This design was run with a modified .lib file in place of the original IHP SG13G2 PDK's. Gate delays, capacitances and power were changed (see the excerpt below), so these are not the results of the original IHP SG13G2. The PDK's .lef, .gds and wire RC files are unchanged.

### src/rtl/hit_detector_pkg.sv
// Shared defaults and FSM encoding for the per-frame player/bullet collision stage.
package hit_detector_pkg;
  localparam int DEF_N_BULLETS   = 32;
  localparam int DEF_COORD_W     = 10;
  localparam int DEF_PLAYER_HALF = 4;
  localparam int DEF_BULLET_HALF = 2;
  localparam int DEF_IFRAMES     = 60;
  localparam int DEF_HIT_HOLD    = 1000001;
  // health samples is_hit once per TIME_MAX cycles, so DEF_HIT_HOLD must exceed it
  localparam int TIME_MAX        = 1000000;

  typedef enum logic [1:0] {
    IDLE  = 2'd0,
    SCAN  = 2'd1,
    DRAIN = 2'd2
  } state_e;
endpackage

### src/rtl/hit_detector_aabb_overlap.sv
// Axis-aligned box overlap of two centre points against a summed half-size.
module aabb_overlap #(
  parameter int COORD_W = 10,
  parameter int HALF    = 6
) (
  input  logic [COORD_W-1:0] ax,
  input  logic [COORD_W-1:0] ay,
  input  logic [COORD_W-1:0] bx,
  input  logic [COORD_W-1:0] by,
  output logic               overlap
);
  localparam logic [COORD_W:0] LIM = (COORD_W+1)'(HALF);

  logic [COORD_W:0] dx, dy;

  // Absolute differences without wrap: the screen edge is not adjacent to the opposite edge.
  always_comb begin
    dx      = (ax >= bx) ? ({1'b0, ax} - {1'b0, bx}) : ({1'b0, bx} - {1'b0, ax});
    dy      = (ay >= by) ? ({1'b0, ay} - {1'b0, by}) : ({1'b0, by} - {1'b0, ay});
    overlap = (dx <= LIM) && (dy <= LIM);
  end
endmodule

### src/rtl/hit_detector.sv
// Per-frame scan of the bullet table against the player hitbox; reports the first hit,
// holds is_hit for the health stage and applies invincibility frames.
module hit_detector
  import hit_detector_pkg::*;
#(
  parameter int N_BULLETS   = DEF_N_BULLETS,
  parameter int ADDR_W      = $clog2(N_BULLETS),
  parameter int COORD_W     = DEF_COORD_W,
  parameter int PLAYER_HALF = DEF_PLAYER_HALF,
  parameter int BULLET_HALF = DEF_BULLET_HALF,
  parameter int IFRAMES     = DEF_IFRAMES,
  parameter int HIT_HOLD    = DEF_HIT_HOLD
) (
  input  logic               clk,
  input  logic               rst,
  input  logic               frame_tick,
  input  logic               die,
  input  logic [COORD_W-1:0] player_x,
  input  logic [COORD_W-1:0] player_y,
  output logic [ADDR_W-1:0]  bullet_addr,
  input  logic               bullet_valid,
  input  logic [COORD_W-1:0] bullet_x,
  input  logic [COORD_W-1:0] bullet_y,
  output logic               is_hit,
  output logic               hit_clear,
  output logic [ADDR_W-1:0]  hit_idx,
  output logic               busy,
  output logic               invincible,
  output logic               scan_overrun
);
  localparam int HOLD_W = $clog2(HIT_HOLD + 1);
  localparam int IFR_W  = $clog2(IFRAMES + 1);
  localparam logic [ADDR_W-1:0] LAST = ADDR_W'(N_BULLETS - 1);

  state_e              state_q, state_d;
  logic [ADDR_W-1:0]   addr_q, addr_d, rd_idx_q, rd_idx_d, hit_idx_q, hit_idx_d;
  logic                rd_vld_q, rd_vld_d, discard_q, discard_d;
  logic                busy_q, busy_d, hit_clear_q, hit_clear_d;
  logic                is_hit_q, is_hit_d, overrun_q, overrun_d;
  logic [COORD_W-1:0]  px_q, px_d, py_q, py_d;
  logic [HOLD_W-1:0]   hold_q, hold_d;
  logic [IFR_W-1:0]    ifr_q, ifr_d;
  logic                overlap, hit;

  aabb_overlap #(
    .COORD_W (COORD_W),
    .HALF    (PLAYER_HALF + BULLET_HALF)
  ) u_aabb (
    .ax      (px_q),
    .ay      (py_q),
    .bx      (bullet_x),
    .by      (bullet_y),
    .overlap (overlap)
  );

  // rd_vld_q marks a cycle whose RAM data belongs to an address issued by this scan.
  assign hit = rd_vld_q && bullet_valid && overlap && !die && !discard_q;

  always_comb begin
    state_d     = state_q;
    addr_d      = '0;
    rd_vld_d    = 1'b0;
    rd_idx_d    = addr_q;
    discard_d   = discard_q;
    px_d        = px_q;
    py_d        = py_q;
    hit_clear_d = 1'b0;
    hit_idx_d   = hit_idx_q;
    overrun_d   = 1'b0;
    ifr_d       = ifr_q;
    hold_d      = hold_q;
    is_hit_d    = is_hit_q;

    if (hold_q != '0) hold_d = hold_q - 1'b1;
    else              is_hit_d = 1'b0;

    case (state_q)
      IDLE: begin
        if (frame_tick) begin
          if (ifr_q != '0) begin
            ifr_d = ifr_q - 1'b1;
          end else if (!die) begin
            state_d   = SCAN;
            px_d      = player_x;
            py_d      = player_y;
            discard_d = 1'b0;
          end
        end
      end
      SCAN: begin
        addr_d   = addr_q + 1'b1;
        rd_vld_d = 1'b1;
        if (addr_q == LAST) state_d = DRAIN;
      end
      DRAIN:   state_d = IDLE;
      default: state_d = IDLE;
    endcase

    if (state_q != IDLE) begin
      overrun_d = frame_tick;
      if (die) discard_d = 1'b1;
    end

    if (hit) begin
      state_d     = IDLE;
      addr_d      = '0;
      rd_vld_d    = 1'b0;
      hit_clear_d = 1'b1;
      hit_idx_d   = rd_idx_q;
      is_hit_d    = 1'b1;
      hold_d      = HOLD_W'(HIT_HOLD - 1);
      ifr_d       = IFR_W'(IFRAMES);
    end

    busy_d = (state_d != IDLE);
  end

  always_ff @(posedge clk) begin
    if (rst) begin
      state_q     <= IDLE;
      addr_q      <= '0;
      rd_idx_q    <= '0;
      rd_vld_q    <= 1'b0;
      discard_q   <= 1'b0;
      px_q        <= '0;
      py_q        <= '0;
      busy_q      <= 1'b0;
      hit_clear_q <= 1'b0;
      hit_idx_q   <= '0;
      is_hit_q    <= 1'b0;
      overrun_q   <= 1'b0;
      hold_q      <= '0;
      ifr_q       <= '0;
    end else begin
      state_q     <= state_d;
      addr_q      <= addr_d;
      rd_idx_q    <= rd_idx_d;
      rd_vld_q    <= rd_vld_d;
      discard_q   <= discard_d;
      px_q        <= px_d;
      py_q        <= py_d;
      busy_q      <= busy_d;
      hit_clear_q <= hit_clear_d;
      hit_idx_q   <= hit_idx_d;
      is_hit_q    <= is_hit_d;
      overrun_q   <= overrun_d;
      hold_q      <= hold_d;
      ifr_q       <= ifr_d;
    end
  end

  assign bullet_addr  = addr_q;
  assign busy         = busy_q;
  assign hit_clear    = hit_clear_q;
  assign hit_idx      = hit_idx_q;
  assign is_hit       = is_hit_q;
  assign scan_overrun = overrun_q;
  assign invincible   = (ifr_q != '0);
endmodule
### config.mk
export PLATFORM = ihp-sg13g2
export DESIGN_NAME = hit_detector
export DESIGN_NICKNAME = d
export VERILOG_FILES = /design/src/rtl/hit_detector_pkg.sv /design/src/rtl/hit_detector_aabb_overlap.sv /design/src/rtl/hit_detector.sv
export SDC_FILE = /design/constraint.sdc
export NUM_CORES = 1
export LEC_CHECK = 0
export BUFFER_PORTS_ARGS = -buffer_cell sg13g2_buf_2
export CORE_ASPECT_RATIO = 1.4
export CORE_UTILIZATION = 40
export DETAILED_ROUTE_END_ITERATION = 16
export LIB_FILES = /design/modified/sg13g2_stdcell_typ_1p20V_25C.lib
export PLACE_DENSITY_LB_ADDON = 0.3
export REMOVE_ABC_BUFFERS = 1
export SLEW_MARGIN = 20
export SYNTH_ARGS = -nofsm -noshare
export SYNTH_HDL_FRONTEND = slang
export SYNTH_SLANG_ARGS = --single-unit
### constraint.sdc
create_clock -name clk -period 2.42 [get_ports clk]
set_input_delay 0.121 -clock clk [delete_from_list [all_inputs] [get_ports clk]]
set_output_delay 0.121 -clock clk [all_outputs]
set_load 0.01 [all_outputs]
### ihp-sg13g2_excerpts/config.mk
# Excerpt of ihp-sg13g2/config.mk
# The design's config.mk overrides what is set with ?=.
export DONT_USE_CELLS += \
sg13g2_lgcp_1 \
sg13g2_sighold \
sg13g2_slgcp_1 \
sg13g2_dfrbp_2
export IO_PLACER_V ?= Metal2
export IO_PLACER_H ?= Metal3
export CORE_MARGIN ?= 17.5
export PLACE_DENSITY ?= 0.65
export MIN_ROUTING_LAYER    ?= Metal2
export MAX_ROUTING_LAYER    ?= Metal5
### ihp-sg13g2_excerpts/tech.lef
# Excerpt of ihp-sg13g2/lef/sg13g2_tech.lef
LAYER Metal2
  TYPE ROUTING ;
  DIRECTION VERTICAL ;
  PITCH 0.48 ;
  WIDTH 0.20 ;
END Metal2
LAYER Metal3
  TYPE ROUTING ;
  DIRECTION HORIZONTAL ;
  PITCH 0.42 ;
  WIDTH 0.20 ;
END Metal3
LAYER Metal4
  TYPE ROUTING ;
  DIRECTION VERTICAL ;
  PITCH 0.48 ;
  WIDTH 0.20 ;
END Metal4
LAYER Metal5
  TYPE ROUTING ;
  DIRECTION HORIZONTAL ;
  PITCH 0.42 ;
  WIDTH 0.20 ;
END Metal5
# Excerpt of ihp-sg13g2/lef/sg13g2_stdcell.lef
SITE CoreSite
  CLASS CORE ;
  SIZE 0.48 BY 3.78 ;
END CoreSite
### ihp-sg13g2_excerpts/setRC.tcl
# Excerpt of ihp-sg13g2/setRC.tcl
# Resistance in kohm and capacitance in pF, per um of wire. Final timing uses extracted values instead.
set_layer_rc -layer Metal2 -resistance 2.53519E-03 -capacitance 1.69121E-04
set_layer_rc -layer Metal3 -resistance 1.54329E-03 -capacitance 1.82832E-04
set_layer_rc -layer Metal4 -resistance 6.31424E-04 -capacitance 1.66454E-04
set_layer_rc -layer Metal5 -resistance 6.84051E-04 -capacitance 8.57431E-05
set_wire_rc -signal -resistance 2.07259E-03 -capacitance 1.73072E-04
set_wire_rc -clock -resistance 2.48603E-03 -capacitance 1.44812E-04
### ihp-sg13g2_excerpts/modified/cells.lib
/* Modified .lib (not the original IHP SG13G2 values) */
/* Excerpt of the modified library that the flow read. It holds, for a selection of cell families,
   the type with the most total area after synthesis of run 1. Some cells of the worst setup path
   after synthesis of run 1 are included. Some of that path's arcs have their delay table, with only
   the index points near the path's slews and loads. Where several tables fit an arc's edges, the
   slowest sets its delay; tables that set no delay on this path are left out. Further tables are
   examples, with their first few index points only. Everything else is left out. */
/* /design/modified/sg13g2_stdcell_typ_1p20V_25C.lib (modified) */
library (sg13g2_stdcell_typ_1p20V_25C) {
  delay_model : table_lookup;
  capacitive_load_unit (1,pf);
  leakage_power_unit : "1pW";
  time_unit : "1ns";
  voltage_unit : "1V";
  nom_voltage : 1.2;
  power_lut_template (POWER_7x7ds1) {
    variable_1 : input_transition_time;
    variable_2 : total_output_net_capacitance;
  }
  lu_table_template (TIMING_DELAY_7x7ds1) {
    variable_1 : input_net_transition;
    variable_2 : total_output_net_capacitance;
  }
  power_lut_template (passive_POWER_7x1ds1) {
    variable_1 : input_transition_time;
  }
  cell (sg13g2_a21oi_1) {
    area : 9.072;
    cell_leakage_power : 157.978;
    pin (Y) {
      direction : "output";
      function : "!((A1*A2)+B1)";
      internal_power () {
        related_pin : "B1";
        rise_power (POWER_7x7ds1) {
          index_1 ("0.0186, 0.0966");
          index_2 ("0.001, 0.0234, 0.039");
          values ( \
            "0.00191816, 0.00230087, 0.00226557", \
            "0.00186732, 0.00208801, 0.00212909" \
          );
        }
      }
    }
    pin (A1) {
      direction : "input";
      capacitance : 0.00443046;
    }
    pin (A2) {
      direction : "input";
      capacitance : 0.00448275;
    }
    pin (B1) {
      direction : "input";
      capacitance : 0.00423109;
    }
  }
  cell (sg13g2_a221oi_1) {
    area : 14.5152;
    pin (Y) {
      direction : "output";
      function : "!((A1*A2)+(B1*B2)+C1)";
      timing () {
        related_pin : "A1";
        timing_sense : negative_unate;
        timing_type : combinational;
        when : "(A2 * B1 * !B2 * !C1)";
        cell_rise (TIMING_DELAY_7x7ds1) {
          index_1 ("0.0966, 0.174, 0.3294");
          index_2 ("0.001, 0.0234, 0.039");
          values ( \
            "0.127029, 0.317532, 0.44717", \
            "0.145522, 0.339108, 0.469021", \
            "0.172075, 0.377835, 0.509467" \
          );
        }
      }
    }
    pin (A1) {
      direction : "input";
      capacitance : 0.00436083;
    }
    pin (A2) {
      direction : "input";
      capacitance : 0.00441363;
    }
    pin (B1) {
      direction : "input";
      capacitance : 0.00429906;
    }
    pin (B2) {
      direction : "input";
      capacitance : 0.00444027;
    }
    pin (C1) {
      direction : "input";
      capacitance : 0.00419817;
    }
  }
  cell (sg13g2_and4_1) {
    area : 14.5152;
    cell_leakage_power : 209.634;
    pin (X) {
      direction : "output";
      function : "(A*B*C*D)";
      timing () {
        related_pin : "A";
        timing_sense : positive_unate;
        timing_type : combinational;
        cell_rise (TIMING_DELAY_7x7ds1) {
          index_1 ("0.0186, 0.0966");
          index_2 ("0.001, 0.0234");
          values ( \
            "0.0796481, 0.137655", \
            "0.100702, 0.159189" \
          );
        }
      }
    }
    pin (A) {
      direction : "input";
      capacitance : 0.00277263;
    }
    pin (B) {
      direction : "input";
      capacitance : 0.00292007;
    }
    pin (C) {
      direction : "input";
      capacitance : 0.00291469;
    }
    pin (D) {
      direction : "input";
      capacitance : 0.00292401;
    }
  }
  cell (sg13g2_buf_1) {
    area : 7.2576;
    cell_leakage_power : 136.793;
    pin (X) {
      direction : "output";
      function : "A";
    }
    pin (A) {
      direction : "input";
      capacitance : 0.00328192;
    }
  }
  cell (sg13g2_buf_8) {
    area : 23.5872;
    pin (X) {
      direction : "output";
      function : "A";
      timing () {
        related_pin : "A";
        timing_sense : positive_unate;
        timing_type : combinational;
        cell_rise (TIMING_DELAY_7x7ds1) {
          index_1 ("0.0186, 0.0966");
          index_2 ("0.001, 0.1872");
          values ( \
            "0.0715141, 0.16475", \
            "0.119908, 0.21465" \
          );
        }
      }
    }
    pin (A) {
      direction : "input";
      capacitance : 0.0124204;
    }
  }
  cell (sg13g2_dfrbpq_1) {
    area : 48.9888;
    cell_leakage_power : 495.201;
    pin (Q) {
      direction : "output";
      function : "IQ";
      timing () {
        related_pin : "CLK";
        timing_sense : non_unate;
        timing_type : rising_edge;
        cell_fall (TIMING_DELAY_7x7ds1) {
          index_1 ("0.0186, 0.0966");
          index_2 ("0.001, 0.0234");
          values ( \
            "0.115714, 0.156838", \
            "0.143921, 0.18514" \
          );
        }
      }
    }
    pin (CLK) {
      direction : "input";
      capacitance : 0.00326822;
      internal_power () {
        rise_power (passive_POWER_7x1ds1) {
          index_1 ("0.0186, 0.0966");
          values ( \
            "0.00751182, 0.00724914" \
          );
        }
      }
    }
    pin (D) {
      direction : "input";
      capacitance : 0.00167515;
    }
    pin (RESET_B) {
      direction : "input";
      capacitance : 0.00600226;
    }
    ff (IQ,IQN) {
      clear : "RESET_B'";
      clocked_on : "CLK";
      next_state : "D";
    }
  }
  cell (sg13g2_inv_1) {
    area : 5.4432;
    cell_leakage_power : 117.816;
    pin (Y) {
      direction : "output";
      function : "!(A)";
      timing () {
        related_pin : "A";
        timing_sense : negative_unate;
        timing_type : combinational;
        cell_rise (TIMING_DELAY_7x7ds1) {
          index_1 ("0.0186, 0.0966");
          index_2 ("0.001, 0.0234, 0.039");
          values ( \
            "0.0213873, 0.0882928, 0.133262", \
            "0.0414267, 0.132474, 0.179236" \
          );
        }
      }
    }
    pin (A) {
      direction : "input";
      capacitance : 0.00289612;
    }
  }
  cell (sg13g2_mux2_1) {
    area : 18.144;
    cell_leakage_power : 403.996;
    pin (X) {
      direction : "output";
      function : "(!S*A0)+(S*A1)";
    }
    pin (A0) {
      direction : "input";
      capacitance : 0.00330885;
    }
    pin (A1) {
      direction : "input";
      capacitance : 0.00343269;
    }
    pin (S) {
      direction : "input";
      capacitance : 0.00600987;
    }
  }
  cell (sg13g2_mux2_2) {
    area : 19.9584;
    pin (X) {
      direction : "output";
      function : "(!S*A0)+(S*A1)";
      timing () {
        related_pin : "S";
        timing_sense : negative_unate;
        timing_type : combinational;
        when : "(A0 * !A1)";
        cell_rise (TIMING_DELAY_7x7ds1) {
          index_1 ("0.0186, 0.0966");
          index_2 ("0.001, 0.0468");
          values ( \
            "0.132699, 0.213497", \
            "0.167475, 0.248338" \
          );
        }
      }
    }
    pin (A0) {
      direction : "input";
      capacitance : 0.00329878;
    }
    pin (A1) {
      direction : "input";
      capacitance : 0.00342157;
    }
    pin (S) {
      direction : "input";
      capacitance : 0.00600019;
    }
  }
  cell (sg13g2_nand2_1) {
    area : 7.2576;
    cell_leakage_power : 122.681;
    pin (Y) {
      direction : "output";
      function : "!(A*B)";
      internal_power () {
        related_pin : "B";
        rise_power (POWER_7x7ds1) {
          index_1 ("0.0186, 0.0966, 0.174");
          index_2 ("0.001, 0.0234");
          values ( \
            "0.00174552, 0.00187754", \
            "0.00160901, 0.00175573", \
            "0.00171311, 0.00170054" \
          );
        }
      }
    }
    pin (A) {
      direction : "input";
      capacitance : 0.00277049;
    }
    pin (B) {
      direction : "input";
      capacitance : 0.002859;
    }
  }
  cell (sg13g2_nand4_1) {
    area : 10.8864;
    pin (Y) {
      direction : "output";
      function : "!(A*B*C*D)";
      timing () {
        related_pin : "A";
        timing_sense : negative_unate;
        timing_type : combinational;
        cell_fall (TIMING_DELAY_7x7ds1) {
          index_1 ("0.0186, 0.0966, 0.174");
          index_2 ("0.001, 0.0234, 0.039");
          values ( \
            "0.0428566, 0.177157, 0.269036", \
            "0.0624629, 0.202126, 0.294349", \
            "0.0762773, 0.227059, 0.319862" \
          );
        }
      }
    }
    pin (A) {
      direction : "input";
      capacitance : 0.00275619;
    }
    pin (B) {
      direction : "input";
      capacitance : 0.00288993;
    }
    pin (C) {
      direction : "input";
      capacitance : 0.00290791;
    }
    pin (D) {
      direction : "input";
      capacitance : 0.00287937;
    }
  }
  cell (sg13g2_nor2_2) {
    area : 10.8864;
    pin (Y) {
      direction : "output";
      function : "!(A+B)";
      timing () {
        related_pin : "A";
        timing_sense : negative_unate;
        timing_type : combinational;
        cell_fall (TIMING_DELAY_7x7ds1) {
          index_1 ("0.0966, 0.174, 0.3294");
          index_2 ("0.0234, 0.039");
          values ( \
            "0.091966, 0.11369", \
            "0.119788, 0.147083", \
            "0.160538, 0.196736" \
          );
        }
      }
    }
    pin (A) {
      direction : "input";
      capacitance : 0.00661578;
    }
    pin (B) {
      direction : "input";
      capacitance : 0.00638892;
    }
  }
  cell (sg13g2_nor2b_1) {
    area : 9.072;
    cell_leakage_power : 165.428;
    pin (Y) {
      direction : "output";
      function : "!(A+!B_N)";
    }
    pin (A) {
      direction : "input";
      capacitance : 0.00333277;
    }
    pin (B_N) {
      direction : "input";
      capacitance : 0.00258316;
    }
  }
  cell (sg13g2_o21ai_1) {
    area : 9.072;
    cell_leakage_power : 225.419;
    pin (Y) {
      direction : "output";
      function : "!((A1+A2)*B1)";
      timing () {
        related_pin : "B1";
        timing_sense : negative_unate;
        timing_type : combinational;
        when : "(!A1 * A2)";
        cell_fall (TIMING_DELAY_7x7ds1) {
          index_1 ("0.0186, 0.0966, 0.174");
          index_2 ("0.001, 0.0234");
          values ( \
            "0.0287005, 0.117896", \
            "0.0482396, 0.155011", \
            "0.0586151, 0.186739" \
          );
        }
      }
    }
    pin (A1) {
      direction : "input";
      capacitance : 0.00394471;
    }
    pin (A2) {
      direction : "input";
      capacitance : 0.0039085;
    }
    pin (B1) {
      direction : "input";
      capacitance : 0.00375527;
    }
  }
  cell (sg13g2_or2_1) {
    area : 9.072;
    cell_leakage_power : 205.662;
    pin (X) {
      direction : "output";
      function : "(A+B)";
    }
    pin (A) {
      direction : "input";
      capacitance : 0.00261688;
    }
    pin (B) {
      direction : "input";
      capacitance : 0.00243495;
    }
  }
  cell (sg13g2_or4_1) {
    area : 14.5152;
    pin (X) {
      direction : "output";
      function : "(A+B+C+D)";
      timing () {
        related_pin : "A";
        timing_sense : positive_unate;
        timing_type : combinational;
        cell_fall (TIMING_DELAY_7x7ds1) {
          index_1 ("0.0966, 0.174");
          index_2 ("0.001, 0.0234, 0.039");
          values ( \
            "0.250762, 0.353358, 0.402661", \
            "0.273051, 0.376386, 0.425273" \
          );
        }
      }
    }
    pin (A) {
      direction : "input";
      capacitance : 0.00274312;
    }
    pin (B) {
      direction : "input";
      capacitance : 0.00264698;
    }
    pin (C) {
      direction : "input";
      capacitance : 0.00261225;
    }
    pin (D) {
      direction : "input";
      capacitance : 0.00252523;
    }
  }
  cell (sg13g2_tiehi) {
    area : 7.2576;
    cell_leakage_power : 109.164;
    pin (L_HI) {
      direction : "output";
      function : "1";
    }
  }
  cell (sg13g2_xnor2_1) {
    area : 14.5152;
    cell_leakage_power : 206.453;
    pin (Y) {
      direction : "output";
      function : "!(A^B)";
    }
    pin (A) {
      direction : "input";
      capacitance : 0.00556557;
    }
    pin (B) {
      direction : "input";
      capacitance : 0.00503743;
    }
  }
  cell (sg13g2_xor2_1) {
    area : 14.5152;
    pin (X) {
      direction : "output";
      function : "(A^B)";
      timing () {
        related_pin : "B";
        timing_sense : positive_unate;
        timing_type : combinational;
        when : "!A";
        cell_rise (TIMING_DELAY_7x7ds1) {
          index_1 ("0.0186, 0.0966");
          index_2 ("0.001, 0.0234");
          values ( \
            "0.0815961, 0.221648", \
            "0.115732, 0.258151" \
          );
        }
      }
    }
    pin (A) {
      direction : "input";
      capacitance : 0.00568782;
    }
    pin (B) {
      direction : "input";
      capacitance : 0.00508425;
    }
  }
}
(results with the modified .lib)
Cells and area after synthesis of run 1, for the excerpt's cell types:

Cells by type
* dfrbpq_1: count 69, area 3380.2 um^2
* a21oi_1: count 68, area 616.9 um^2
* nand2_1: count 74, area 537.1 um^2
* o21ai_1: count 44, area 399.2 um^2
* nor2b_1: count 43, area 390.1 um^2
* xnor2_1: count 25, area 362.9 um^2
* a221oi_1: count 19, area 275.8 um^2
* xor2_1: count 14, area 203.2 um^2
* mux2_1: count 8, area 145.2 um^2
* buf_1: count 17, area 123.4 um^2
* or2_1: count 11, area 99.8 um^2
* buf_8: count 4, area 94.3 um^2
* inv_1: count 14, area 76.2 um^2
* nand4_1: count 7, area 76.2 um^2
* and4_1: count 4, area 58.1 um^2
* or4_1: count 4, area 58.1 um^2
* mux2_2: count 2, area 39.9 um^2
* nor2_2: count 3, area 32.7 um^2
* tiehi: count 1, area 7.3 um^2
* types not in the excerpt (21): count 185, area 1935.7 um^2
* total: count 616, area 8912.1 um^2

Worst setup path after synthesis of run 1, arc by arc:

No wires, ideal clock.

* path type: register to register
* launch clock arrival: 0.0000 ns

Arcs
* dfrbpq_1: pins CLK->Q, transitions rise->fall, slew at the input 0.0000 ns, fanout 1, load capacitance 0.0122 pF, cell delay 0.1296 ns, arrival at the output 0.1296 ns
* buf_8: pins A->X, transitions fall->fall, slew at the input 0.0350 ns, fanout 9, load capacitance 0.0292 pF, cell delay 0.1034 ns, arrival at the output 0.2330 ns
* nor2b_2: pins B_N->Y, transitions fall->fall, slew at the input 0.0346 ns, fanout 1, load capacitance 0.0122 pF, cell delay 0.0923 ns, arrival at the output 0.3253 ns
* buf_8: pins A->X, transitions fall->fall, slew at the input 0.0369 ns, fanout 8, load capacitance 0.0321 pF, cell delay 0.1060 ns, arrival at the output 0.4312 ns
* nor4_2: pins A->Y, transitions fall->rise, slew at the input 0.0360 ns, fanout 1, load capacitance 0.0039 pF, cell delay 0.1341 ns, arrival at the output 0.5653 ns
* o21ai_1: pins B1->Y, transitions rise->fall, slew at the input 0.1044 ns, fanout 4, load capacitance 0.0175 pF, cell delay 0.1294 ns, arrival at the output 0.6947 ns
* a221oi_1: pins A1->Y, transitions fall->rise, slew at the input 0.1262 ns, fanout 4, load capacitance 0.0178 pF, cell delay 0.2780 ns, arrival at the output 0.9727 ns
* nor2_2: pins A->Y, transitions rise->fall, slew at the input 0.2720 ns, fanout 4, load capacitance 0.0252 pF, cell delay 0.1492 ns, arrival at the output 1.1218 ns
* buf_8: pins A->X, transitions fall->fall, slew at the input 0.1031 ns, fanout 10, load capacitance 0.0449 pF, cell delay 0.1511 ns, arrival at the output 1.2730 ns
* mux2_2: pins S->X, transitions fall->rise, slew at the input 0.0446 ns, fanout 1, load capacitance 0.0052 pF, cell delay 0.1516 ns, arrival at the output 1.4246 ns
* xor2_1: pins B->X, transitions rise->rise, slew at the input 0.0358 ns, fanout 1, load capacitance 0.0028 pF, cell delay 0.1003 ns, arrival at the output 1.5249 ns
* nand4_1: pins A->Y, transitions rise->fall, slew at the input 0.0600 ns, fanout 3, load capacitance 0.0127 pF, cell delay 0.1252 ns, arrival at the output 1.6501 ns
* or4_1: pins A->X, transitions fall->fall, slew at the input 0.1321 ns, fanout 1, load capacitance 0.0051 pF, cell delay 0.2800 ns, arrival at the output 1.9301 ns
* buf_4: pins A->X, transitions fall->fall, slew at the input 0.0580 ns, fanout 6, load capacitance 0.0247 pF, cell delay 0.1253 ns, arrival at the output 2.0554 ns
* nor2_2: pins B->Y, transitions fall->rise, slew at the input 0.0445 ns, fanout 1, load capacitance 0.0126 pF, cell delay 0.0756 ns, arrival at the output 2.1310 ns
* buf_8: pins A->X, transitions rise->rise, slew at the input 0.0732 ns, fanout 9, load capacitance 0.0523 pF, cell delay 0.1314 ns, arrival at the output 2.2624 ns
* buf_16: pins A->X, transitions rise->rise, slew at the input 0.0528 ns, fanout 10, load capacitance 0.0655 pF, cell delay 0.1093 ns, arrival at the output 2.3716 ns
* nor3_2: pins B->Y, transitions rise->fall, slew at the input 0.0404 ns, fanout 1, load capacitance 0.0017 pF, cell delay 0.0344 ns, arrival at the output 2.4060 ns

* arrival: 2.4060 ns
* required time: 2.3184 ns
* path slack: -0.0877 ns

(results with the modified .lib)
==> results of run 1 <==
kinds of logic (layout without fill, tap and decap cells):
| kind of cell | after synthesis | in the layout | synth area share, % |
|---|---|---|---|
| xor+xnor | 39 | 39 | 6.35 |
| other cells | 1 | 69 | 0.0814 |
| buf+inv | 45 | 208 | 5.03 |
| simple gates | 304 | 304 | 31.7 |
| mux | 10 | 10 | 2.08 |
| flops | 69 | 69 | 37.9 |
| compound gates | 148 | 148 | 16.8 |
power breakdown:
| group | internal, W | switching [W] | total [W] |
|---|---|---|---|
| clock | 0.000545 | 0.000512 | 0.00106 |
| sequential | 0.00122 | 0.000112 | 0.00133 |
| combinational | 0.000352 | 0.000684 | 0.00104 |
worst max-delay path: stages (launching register included):
cell      delay (ps)
dfrbpq_2         160
xor2_1           140
nor4_2           160
o21ai_1          150
a221oi_1         280
nor2_2           170
mux2_1           160
or4_1            240
xnor2_1          150
or4_1            300
nor2_2           190
buf_8            200
nor3_2            50
routing by layer:
layer	global-route usage, %	up-vias
Metal1	-	2608
Metal2	21.0	2250
Metal3	10.7	118
Metal4	0.185	0
Metal5	0	-
cell usage after synthesis (2+ instances only):
library cell	n	share of area, %
nor2_2	3	0.37
nand2b_1	33	3.4
nor4_1	17	2.1
buf_2	4	0.41
buf_4	4	0.65
nand3_1	19	1.9
nor4_2	3	0.73
and2_1	4	0.41
nor2b_2	3	0.43
or2_1	11	1.1
nor2b_1	43	4.4
buf_1	17	1.4
inv_1	14	0.86
a21o_1	11	1.6
and3_1	4	0.57
or4_1	4	0.65
xor2_1	14	2.3
dfrbpq_1	69	38
mux2_1	8	1.6
mux2_2	2	0.45
a21oi_1	68	6.9
nand2_1	74	6.0
nor2_1	36	2.9
or3_2	2	0.33
nor3_2	10	1.8
nand4_1	7	0.86
a221oi_1	19	3.1
xnor2_1	25	4.1
a22oi_1	6	0.73
nor3_1	20	2.0
nand3b_1	4	0.57
buf_8	4	1.1
o21ai_1	44	4.5
and4_1	4	0.65
worst paths after layout:
path | start | to
setup / recovery | px_q[5]$_SDFFE_PP0P_ | hold_q[10]$_SDFFE_PP0P_
hold / removal | bullet_y[0] | hit_clear$_SDFF_PP0_
setup reg to reg | px_q[5]$_SDFFE_PP0P_ | hold_q[10]$_SDFFE_PP0P_
hold reg to reg | rd_idx_q[3]$_SDFF_PP0_ | hit_idx[3]$_SDFFE_PP0P_
metrics by stage:
stage | util, % | setup WS (ps) | hold slack, ps
2_1_floorplan | - | -186 | 164
3_3_place_gp | 46.3 | -76.6 | 219
3_5_place_dp | 46.3 | -222 | 224
4_1_cts | 52.0 | -17.6 | 128
5_1_grt | 52.9 | -218 | 174
6_report | 52.9 | -45.8 | 131
layout make-up:
class,instances,area (sq um)
Fill cell,1293,10300
Clock buffer,28,829
Timing Repair Buffer,166,1610
Sequential cell,69,3380
Tie cell,69,501
Multi-Input combinational cell,501,5170
Inverter,14,76.2
sequential cells by signal, indices dropped and copies added (netlist names):
signal,flops
hold_q,20
px_q,10
py_q,10
ifr_q,6
bullet_addr,5
hit_idx,5
rd_idx_q,5
state_q,2
busy,1
discard_q,1
hit_clear,1
is_hit,1
rd_vld_q,1
scan_overrun,1
timing repair:
action	CTS	global route
gates resized for setup	2	18
setup buffers	3	7
hold buffers	24	0
endpoints found under the hold margin	28	0
pin swaps	7	38
endpoints found under the setup margin	23	43
==> reports/results.tsv, run 1 <==
metric	value	unit
drt_iter0_markers	302	
ys.warnings.count	1	
overflow	0	
via_per_inst	5.87	
cts.sinks	69	
r2r_cells	12	
irDropWorstVdd	4.88	mV
final_common_cell	buf_1	
die-height	212	um
taps	0	
synth_cell_types	40	
drv_cap	0	
yosysSeqAreaShare	37.9	%
fin_crit	2470	ps
io_buffers	59	
syn_area	0.00891	sq mm
worstPathArrival	2830	ps
crit_required	2780	ps
placed_cells	785	
rsz0062_at_grt	true	
wl_metal4	761	um
reg2reg_slack	-50	ps
layout-drive-gt1-share	14.5	%
power_density	296	mW/mm^2
io_pins	60	
crit_path_start_kind	flop	
p_leak	1230	nW
setup_viol	22	
fp.coreArea	0.0219	sq mm
cts_made_buffers	17	
clockRootBuffer	buf_8	
fmaxAchievable	406	MHz
slew_violations	0	
skew	16.0	ps
metal2_length	11100	um
die-area	0.0341	sq mm
cts_tree	done	
area_growth	29.7	%
design_area	0.0116	sq mm
cp-end-kind	flop	
cts_buffer_depth	2	
crit_fanout	8	
die_w	161	um
grt_pass1_wl	30600	um
via_count	4976	
h-tree-depth	4	
placed_area	0.0101	sq mm
synthCells	616	
wl_metal3	7440	um
post_drt_wl_per_cell	22.7	um
drv_fanout	1	
hold_path_class	in2reg	
initial_utilization	40.8	%
dr.pass1.iters	4	
ant_nets	0	
outcome	finished, violations left	
stdcell_count	847	
path_class	reg2reg	
worstMarginPinSlew	499	ps
topRoutingLayerUsed	Metal4	
failed_checks	fanout limit, setup timing	
final.setup.worst_slack	-45.8	ps
nets	883	
antenna_found_initial	0	
postRouteWirelength	19300	um
synthFlopType	dfrbpq_1	
period_share	102	%
grt_usage	7.67	%
clock_latency	470	ps
hpwlAfterDp	15500	um
path_clk_slew	40	ps
slew_headroom	80.1	%
synth-seq-cells	69	
power	0.00343	W
grt_pass1_vias	4897	
diodes	0	
syn-mean-instance-area	14.5	sq um
routabilityCongestion	0.484	
final_cell_mix	83 x buf_1, 74 x nand2_1, 69 x tiehi	
drc	0	
grt_max_degree	17	
final.setup.tns	-351	ps
final_hold_viol_count	0	
whs_path_depth	7	
rows	46	
Power figures use the tool's default switching activity.
==> inputs of run 2 (changes only) <==
- ABC_AREA: default -> 1
- clock period: 2.42 -> 2.85 ns (I/O delays scaled with it)
(results with the modified .lib)
==> run 2 against run 1 <==
Compared with the run above:
- the flow finishes with violations (fanout limit)
- largest cell class unchanged
- clock skew fell by 8.1 ps
- cell count rose by 11%
- via count fell by 5.8%
- sequential cell count did not move
- synthesized cell count rose by 24%
- hold slack barely moved
- clock power fell by 15%
- design area fell by 2.3%
- fmax rose by 16%
- global-route usage fell by 0.63 points
==> reports/results.tsv, run 2 <==
metric	value	unit	change
largest_register_ffs	20		unchanged
netlist_top_cells_count	182 x nand2_1, 122 x inv_1, 82 x nand3_1		was 74 x nand2_1, 69 x dfrbpq_1, 68 x a21oi_1
slew_violations	0		unchanged
min-delay-start	bullet_x[8]		was bullet_y[0]
fin_crit	2130	ps	was 2470 ps
reg2reg_to	hold_q[14]$_SDFFE_PP0P_		was hold_q[10]$_SDFFE_PP0P_
reg2reg_slack	720	ps	was -50 ps
rows	46		unchanged
drc	0		unchanged
path_class	reg2reg		unchanged
r2r_cells	25		was 12
synthFlopType	dfrbpq_1		unchanged
failed_checks	fanout limit		was fanout limit, setup timing
utilization	51.1	%	was 52.9%
area_growth	23.6	%	was 29.7%
worstPathArrival	2510	ps	was 2830 ps
clock_latency	470	ps	about the same
fp.coreArea	0.0221	sq mm	was 0.0219 sq mm
rsz0062_at_grt	false		was true
io_pins	60		unchanged
cts.sinks	69		unchanged
final.setup.tns	0	ps	was -351 ps
layout-drive-gt1-share	17.9	%	was 14.5%
initial_utilization	41.3	%	was 40.8%
skew	7.96	ps	was 16.0 ps
cts_made_buffers	17		unchanged
antenna_found_initial	0		unchanged
dr.pass1.iters	4		unchanged
grt_pass1_vias	4624		was 4897
cts_tree	done		unchanged
grt_pass1_wl	27900	um	was 30600 um
slew_headroom	79.1	%	was 80.1%
p_leak	1280	nW	was 1230 nW
overflow	0		unchanged
cts_buffer_depth	2		unchanged
synth_top_cell_by_area	dfrbpq_1		unchanged
setup_viol	0		was 22
via_per_inst	4.97		was 5.87
diodes	0		unchanged
period_share	74.6	%	was 102%
final_hold_viol_count	0		unchanged
post_drt_wl_per_cell	18.3	um	was 22.7 um
hold_path_class	in2reg		unchanged
netlist.area_leader.share	37.0	%	was 37.9%
outcome	finished, violations left		unchanged
syn_area	0.00914	sq mm	was 0.00891 sq mm
via_count	4689		was 4976
die_w	163	um	was 161 um
synth_most_common_cell	nand2_1		unchanged
irDropWorstVdd	9.90	mV	was 4.88 mV
drv_cap	0		unchanged
postRouteWirelength	17200	um	was 19300 um
grt_usage	7.04	%	was 7.67%
nets	980		was 883
cp-end-kind	flop		unchanged
hpwlAfterDp	14000	um	was 15500 um
taps	0		unchanged
synth-seq-cells	69		unchanged
crit_fanout	8		unchanged
drt_iter0_markers	167		was 302
ys_top_cells_by_area	dfrbpq_1 37%, nand2_1 14%, nand3_1 8.1%		was dfrbpq_1 38%, a21oi_1 6.9%, nand2_1 6.0%
largest_register	hold_q		unchanged
power_density	306	mW/mm^2	was 296 mW/mm^2
crit_path_start_kind	flop		unchanged
reg_top3	hold_q (20), px_q (10), py_q (10)		unchanged
ys.warnings.count	1		unchanged
hold-path-endpoint	hit_idx[1]$_SDFFE_PP0P_		was hit_clear$_SDFF_PP0_
path_clk_slew	50	ps	was 40 ps
clockRootBuffer	buf_8		unchanged
regToRegStartpoint	py_q[4]$_SDFFE_PP0P_		was px_q[5]$_SDFFE_PP0P_
crit_required	3240	ps	was 2780 ps
ant_nets	0		unchanged
synth_cell_types	30		was 40
die-area	0.0348	sq mm	was 0.0341 sq mm
final_cell_mix	182 x nand2_1, 122 x inv_1, 82 x nand3_1		was 83 x buf_1, 74 x nand2_1, 69 x tiehi
post_cts_resized	0		was 2
syn-mean-instance-area	12.0	sq um	was 14.5 sq um
h-tree-depth	4		unchanged
io_buffers	59		unchanged
grt_max_degree	17		unchanged
synthCells	763		was 616
yosysSeqAreaShare	37.0	%	was 37.9%
routabilityCongestion	0.483		was 0.484
fmaxAchievable	470	MHz	was 406 MHz
die-height	214	um	was 212 um
worstMarginPinSlew	524	ps	was 499 ps
drv_fanout	1		unchanged
final_common_cell	nand2_1		was buf_1
whs_path_depth	7		unchanged
## run 2: cell count changes in the layout (fill, tap and decap cells not counted), sizes merged, moves of 19 or more
cell,before,now
nand2,74,216
inv,14,156
a221oi,19,0
nor3,30,8
nor2b,46,6
buf,170,107
nor4,20,1
a21oi,68,36
nand3,19,82
## run 2: repair_timing
action                                 4_1_cts  5_1_grt
setup buffers                                0        0
endpoints found under the hold margin       25        0
hold buffers                                24        0
## run 2: how the worst max path moves through the flow
stage	start	end	slack, ps
floorplan	py_q[4]$_SDFFE_PP0P_	hold_q[1]$_SDFFE_PP0P_	1180
global placement	bullet_y[1]	hold_q[6]$_SDFFE_PP0P_	710
detailed placement	bullet_y[1]	hold_q[14]$_SDFFE_PP0P_	660
CTS	py_q[4]$_SDFFE_PP0P_	hold_q[14]$_SDFFE_PP0P_	710
global route	py_q[4]$_SDFFE_PP0P_	hold_q[14]$_SDFFE_PP0P_	470
finish	py_q[4]$_SDFFE_PP0P_	hold_q[14]$_SDFFE_PP0P_	720
## run 2: cell families after synthesis
kind of cell | Yosys count | synth area share (%)
buffers and inverters | 174 | 13.0
AND/OR/NAND/NOR | 425 | 39.7
flip-flops | 69 | 37.0
AO/OA/AOI/OAI | 80 | 8.02
XOR/XNOR | 14 | 2.22
other | 1 | 0.0794
## run 2: worst max-delay path: stages, from the launching register on
cell and delay, ps:
dfrbpq_1 160, inv_2 40, nand2_2 40, nand2_2 70
nor2_2 90, nand2_1 50, nand2_1 40, nand2_2 30
nand2_2 30, nand2_2 30, nand2_2 50, nand2_2 80
buf_1 200, nand2b_1 70, nand3_1 80, nand2_1 50
nand3_1 80, nand2_1 50, nand2_1 40, nand2_1 50
nand4_1 130, buf_1 230, buf_1 240, nand2_1 50
nand2_1 40, inv_1 30
## run 2: power breakdown
part	internal (W)	switching, W	total (W)
logic	0.000482	0.000895	0.00138
registers	0.00110	0.0000838	0.00118
clock network	0.000463	0.000433	0.000897
## run 2: metal layers
layer   wire (um)  vias to the layer above  global-route usage (%)  share of wire (%)
Metal5          0                        -                       0                  0
Metal4        479                        0                       0                2.8
Metal3       6610                       70                    9.77                 38
Metal1          -                     2688                       -                  -
Metal2      10200                     1931                    19.5                 59
## run 2: stage by stage
step	setup WS (ps)	instance area, sq um	total power (W)	std cells	hold slack (ps)
floorplan	1180	9390	0.00224	813	186
global placement	706	10100	0.00254	892	198
detailed placement	660	10100	0.00255	892	201
CTS	707	11300	0.00349	944	103
global route	469	11300	0.00374	944	126
finish	724	11300	0.00346	944	131
## run 2: final cells by class
| class | count | area, sq um |
|---|---|---|
| Sequential cell | 69 | 3380 |
| Inverter | 156 | 943 |
| Multi-Input combinational cell | 519 | 4560 |
| Fill cell | 1400 | 10800 |
| Tie cell | 69 | 501 |
| Clock buffer | 28 | 829 |
| Timing Repair Buffer | 103 | 1080 |
==> inputs of run 3 (changes only) <==
- clock period: 2.85 -> 2.1 ns (I/O delays scaled with it)
(results with the modified .lib)
==> run 3 against run 2 <==
Compared with the run above:
- the flow still finishes with violations (fanout limit)
- hold slack worse by 57 ps
- sequential cell count unchanged
- critical endpoint is now bullet_addr[3]$_SDFF_PP0_
- clock skew up 2.0 ps
- sequential power is 36% higher
- core utilization is 0.37 points higher
- largest power group unchanged
- global-route usage is 0.26 points lower
- critical path depth unchanged
- setup slack worse by 520 ps
==> reports/results.tsv, run 3 (same netlist as run 2, synthesis figures left out) <==
metric	value	unit	change
design_area	0.0114	sq mm	was 0.0113 sq mm
post_drt_wl_per_cell	17.6	um	was 18.3 um
pwr-share-comb	40.0	%	was 39.9%
via_per_inst	5.01		was 4.97
setup_viol	0		unchanged
io_buffers	59		unchanged
p_int	0.00278	W	was 0.00204 W
layout-drive-gt1-share	18.1	%	was 17.9%
hold_path_class	in2reg		unchanged
period_share	90.4	%	was 74.6%
placed_area	0.0101	sq mm	about the same
switchingPower	0.00191	W	was 0.00141 W
drc	0		unchanged
cts.sinks	69		unchanged
cp-end-kind	flop		unchanged
outcome	finished, violations left		unchanged
placed_cells	896		was 892
postRouteWirelength	16700	um	was 17200 um
wl_metal4	462	um	was 479 um
skew	9.97	ps	was 7.96 ps
slew_headroom	88.1	%	was 79.1%
drv_fanout	1		unchanged
wl_metal3	6450	um	was 6610 um
slew_violations	0		unchanged
r2r_cells	25		unchanged
crit_path_start_kind	flop		unchanged
clkPwrFrac	25.9	%	was 26.0%
cts_buffer_depth	2		unchanged
place_ws	41.5	ps	was 660 ps
swShare	40.6	%	was 40.9%
h-tree-depth	4		unchanged
drv_cap	0		unchanged
grt_pass1_wl	27000	um	was 27900 um
final_hold_viol_count	0		unchanged
area_growth	24.5	%	was 23.6%
overflow	0		unchanged
drt_iter0_markers	182		was 167
path_clk_slew	40	ps	was 50 ps
largest_register	hold_q		unchanged
hpwlAfterDp	13800	um	was 14000 um
via_count	4768		was 4689
grt_max_degree	17		unchanged
metal2_length	9810	um	was 10200 um
worstPathArrival	2290	ps	was 2510 ps
largest_register_ffs	20		unchanged
stdcell_count	951		was 944
fmaxAchievable	527	MHz	was 470 MHz
dr.pass1.iters	4		unchanged
reg2reg_slack	200	ps	was 720 ps
die_w	163	um	unchanged
reg2reg_to	bullet_addr[3]$_SDFF_PP0_		was hold_q[14]$_SDFFE_PP0P_
regToRegStartpoint	px_q[1]$_SDFFE_PP0P_		was py_q[4]$_SDFFE_PP0P_
taps	0		unchanged
io_pins	60		unchanged
clockRootBuffer	buf_8		unchanged
crit_required	2490	ps	was 3240 ps
antenna_found_initial	0		unchanged
die-area	0.0348	sq mm	unchanged
fin_crit	1900	ps	was 2130 ps
crit_path_end	bullet_addr[3]$_SDFF_PP0_		was hold_q[14]$_SDFFE_PP0P_
ant_nets	0		unchanged
irDropWorstVdd	16.7	mV	was 9.90 mV
reg_top3	hold_q (20), px_q (10), py_q (10)		unchanged
cts_made_buffers	17		unchanged
clock_latency	470	ps	about the same
grt_pass1_vias	4628		was 4624
power_density	412	mW/mm^2	was 306 mW/mm^2
path_class	reg2reg		unchanged
final_cell_mix	182 x nand2_1, 122 x inv_1, 82 x nand3_1		unchanged
rows	46		unchanged
p_leak	1270	nW	was 1280 nW
worstMarginPinSlew	298	ps	was 524 ps
critPathLaunch	px_q[1]$_SDFFE_PP0P_		was py_q[4]$_SDFFE_PP0P_
routabilityCongestion	0.510		was 0.483
failed_checks	fanout limit		unchanged
final.setup.worst_slack	201	ps	was 724 ps
crit_fanout	8		unchanged
nets	987		was 980
die-height	214	um	unchanged
p_seq_share	34.1	%	was 34.2%
utilization	51.4	%	was 51.1%
initial_utilization	41.3	%	unchanged
fp.coreArea	0.0221	sq mm	unchanged
grt_usage	6.77	%	was 7.04%
cts_tree	done		unchanged
diodes	0		unchanged
final_common_cell	nand2_1		unchanged
run 3: how the worst min path moves through the flow:
| stage | cells after the start | endpoint | slack [ps] | startpoint |
|---|---|---|---|---|
| floorplan | 1 | hold_q[17]$_SDFFE_PP0P_ | 150 | rst |
| global placement | 2 | hit_idx[1]$_SDFFE_PP0P_ | 190 | rd_idx_q[1]$_SDFF_PP0_ |
| detailed placement | 2 | hit_idx[1]$_SDFFE_PP0P_ | 200 | rd_idx_q[1]$_SDFF_PP0_ |
| CTS | 7 | hit_idx[1]$_SDFFE_PP0P_ | 80 | bullet_x[8] |
| global route | 7 | hit_idx[1]$_SDFFE_PP0P_ | 90 | bullet_x[8] |
| finish | 7 | hit_idx[0]$_SDFFE_PP0P_ | 70 | bullet_x[8] |
run 3: power by group through the flow:
stage	Combinational, W	Sequential [W]	Clock (W)
final	0.00187	0.00160	0.00122
after global routing	0.00214	0.00162	0.00131
after CTS	0.00187	0.00160	0.00125
after detailed placement	0.00184	0.00162	0
after global placement	0.00184	0.00161	0
after floorplan	0.00145	0.00159	0
run 3: area by class of cell:
type / instances / area [sq um]
inverter: 156 / 943
sequential: 69 / 3380
clock buffer: 28 / 829
fill: 1386 / 10700
tie: 69 / 501
multi-input combinational: 519 / 4560
timing repair buffer: 110 / 1160
run 3: worst max-delay path: stages, from the launching register on:
cell	delay (ps)
dfrbpq_1	180
inv_4	40
nor2_2	60
nand2_1	40
nand2_1	20
inv_1	30
nand2_1	40
nand2_1	50
nand2_2	30
nand2_2	30
nand2_2	30
nand2_2	40
nand2_2	50
nand2_2	60
buf_8	120
o21ai_1	170
nand3_1	80
nand2_1	50
nand2_1	50
nor2_2	70
nand4_1	210
buf_2	230
nand2_1	50
inv_2	50
nand2_1	30
inv_1	30
run 3: routing by layer:
metal	global-route usage, %	up-vias	part of all wire (%)
Metal1	-	2703	-
Metal2	18.5	1989	59
Metal3	9.57	76	39
Metal4	0	0	2.8
Metal5	0	-	0
run 3: metrics by stage:
step	hold slack [ps]	TNS (ps)	total power, W
2_1_floorplan	148	0	0.00305
3_3_place_gp	194	0	0.00345
3_5_place_dp	197	0	0.00346
4_1_cts	77.6	0	0.00473
5_1_grt	92.7	-24.4	0.00506
6_report	74.6	0	0.00469
run 3: timing repair:
action                                  4_1_cts  5_1_grt
hold endpoints to repair                     26        0
resized for setup                             0        5
setup buffers                                 0        3
endpoints found under the setup margin        0       26
hold buffers                                 24        0
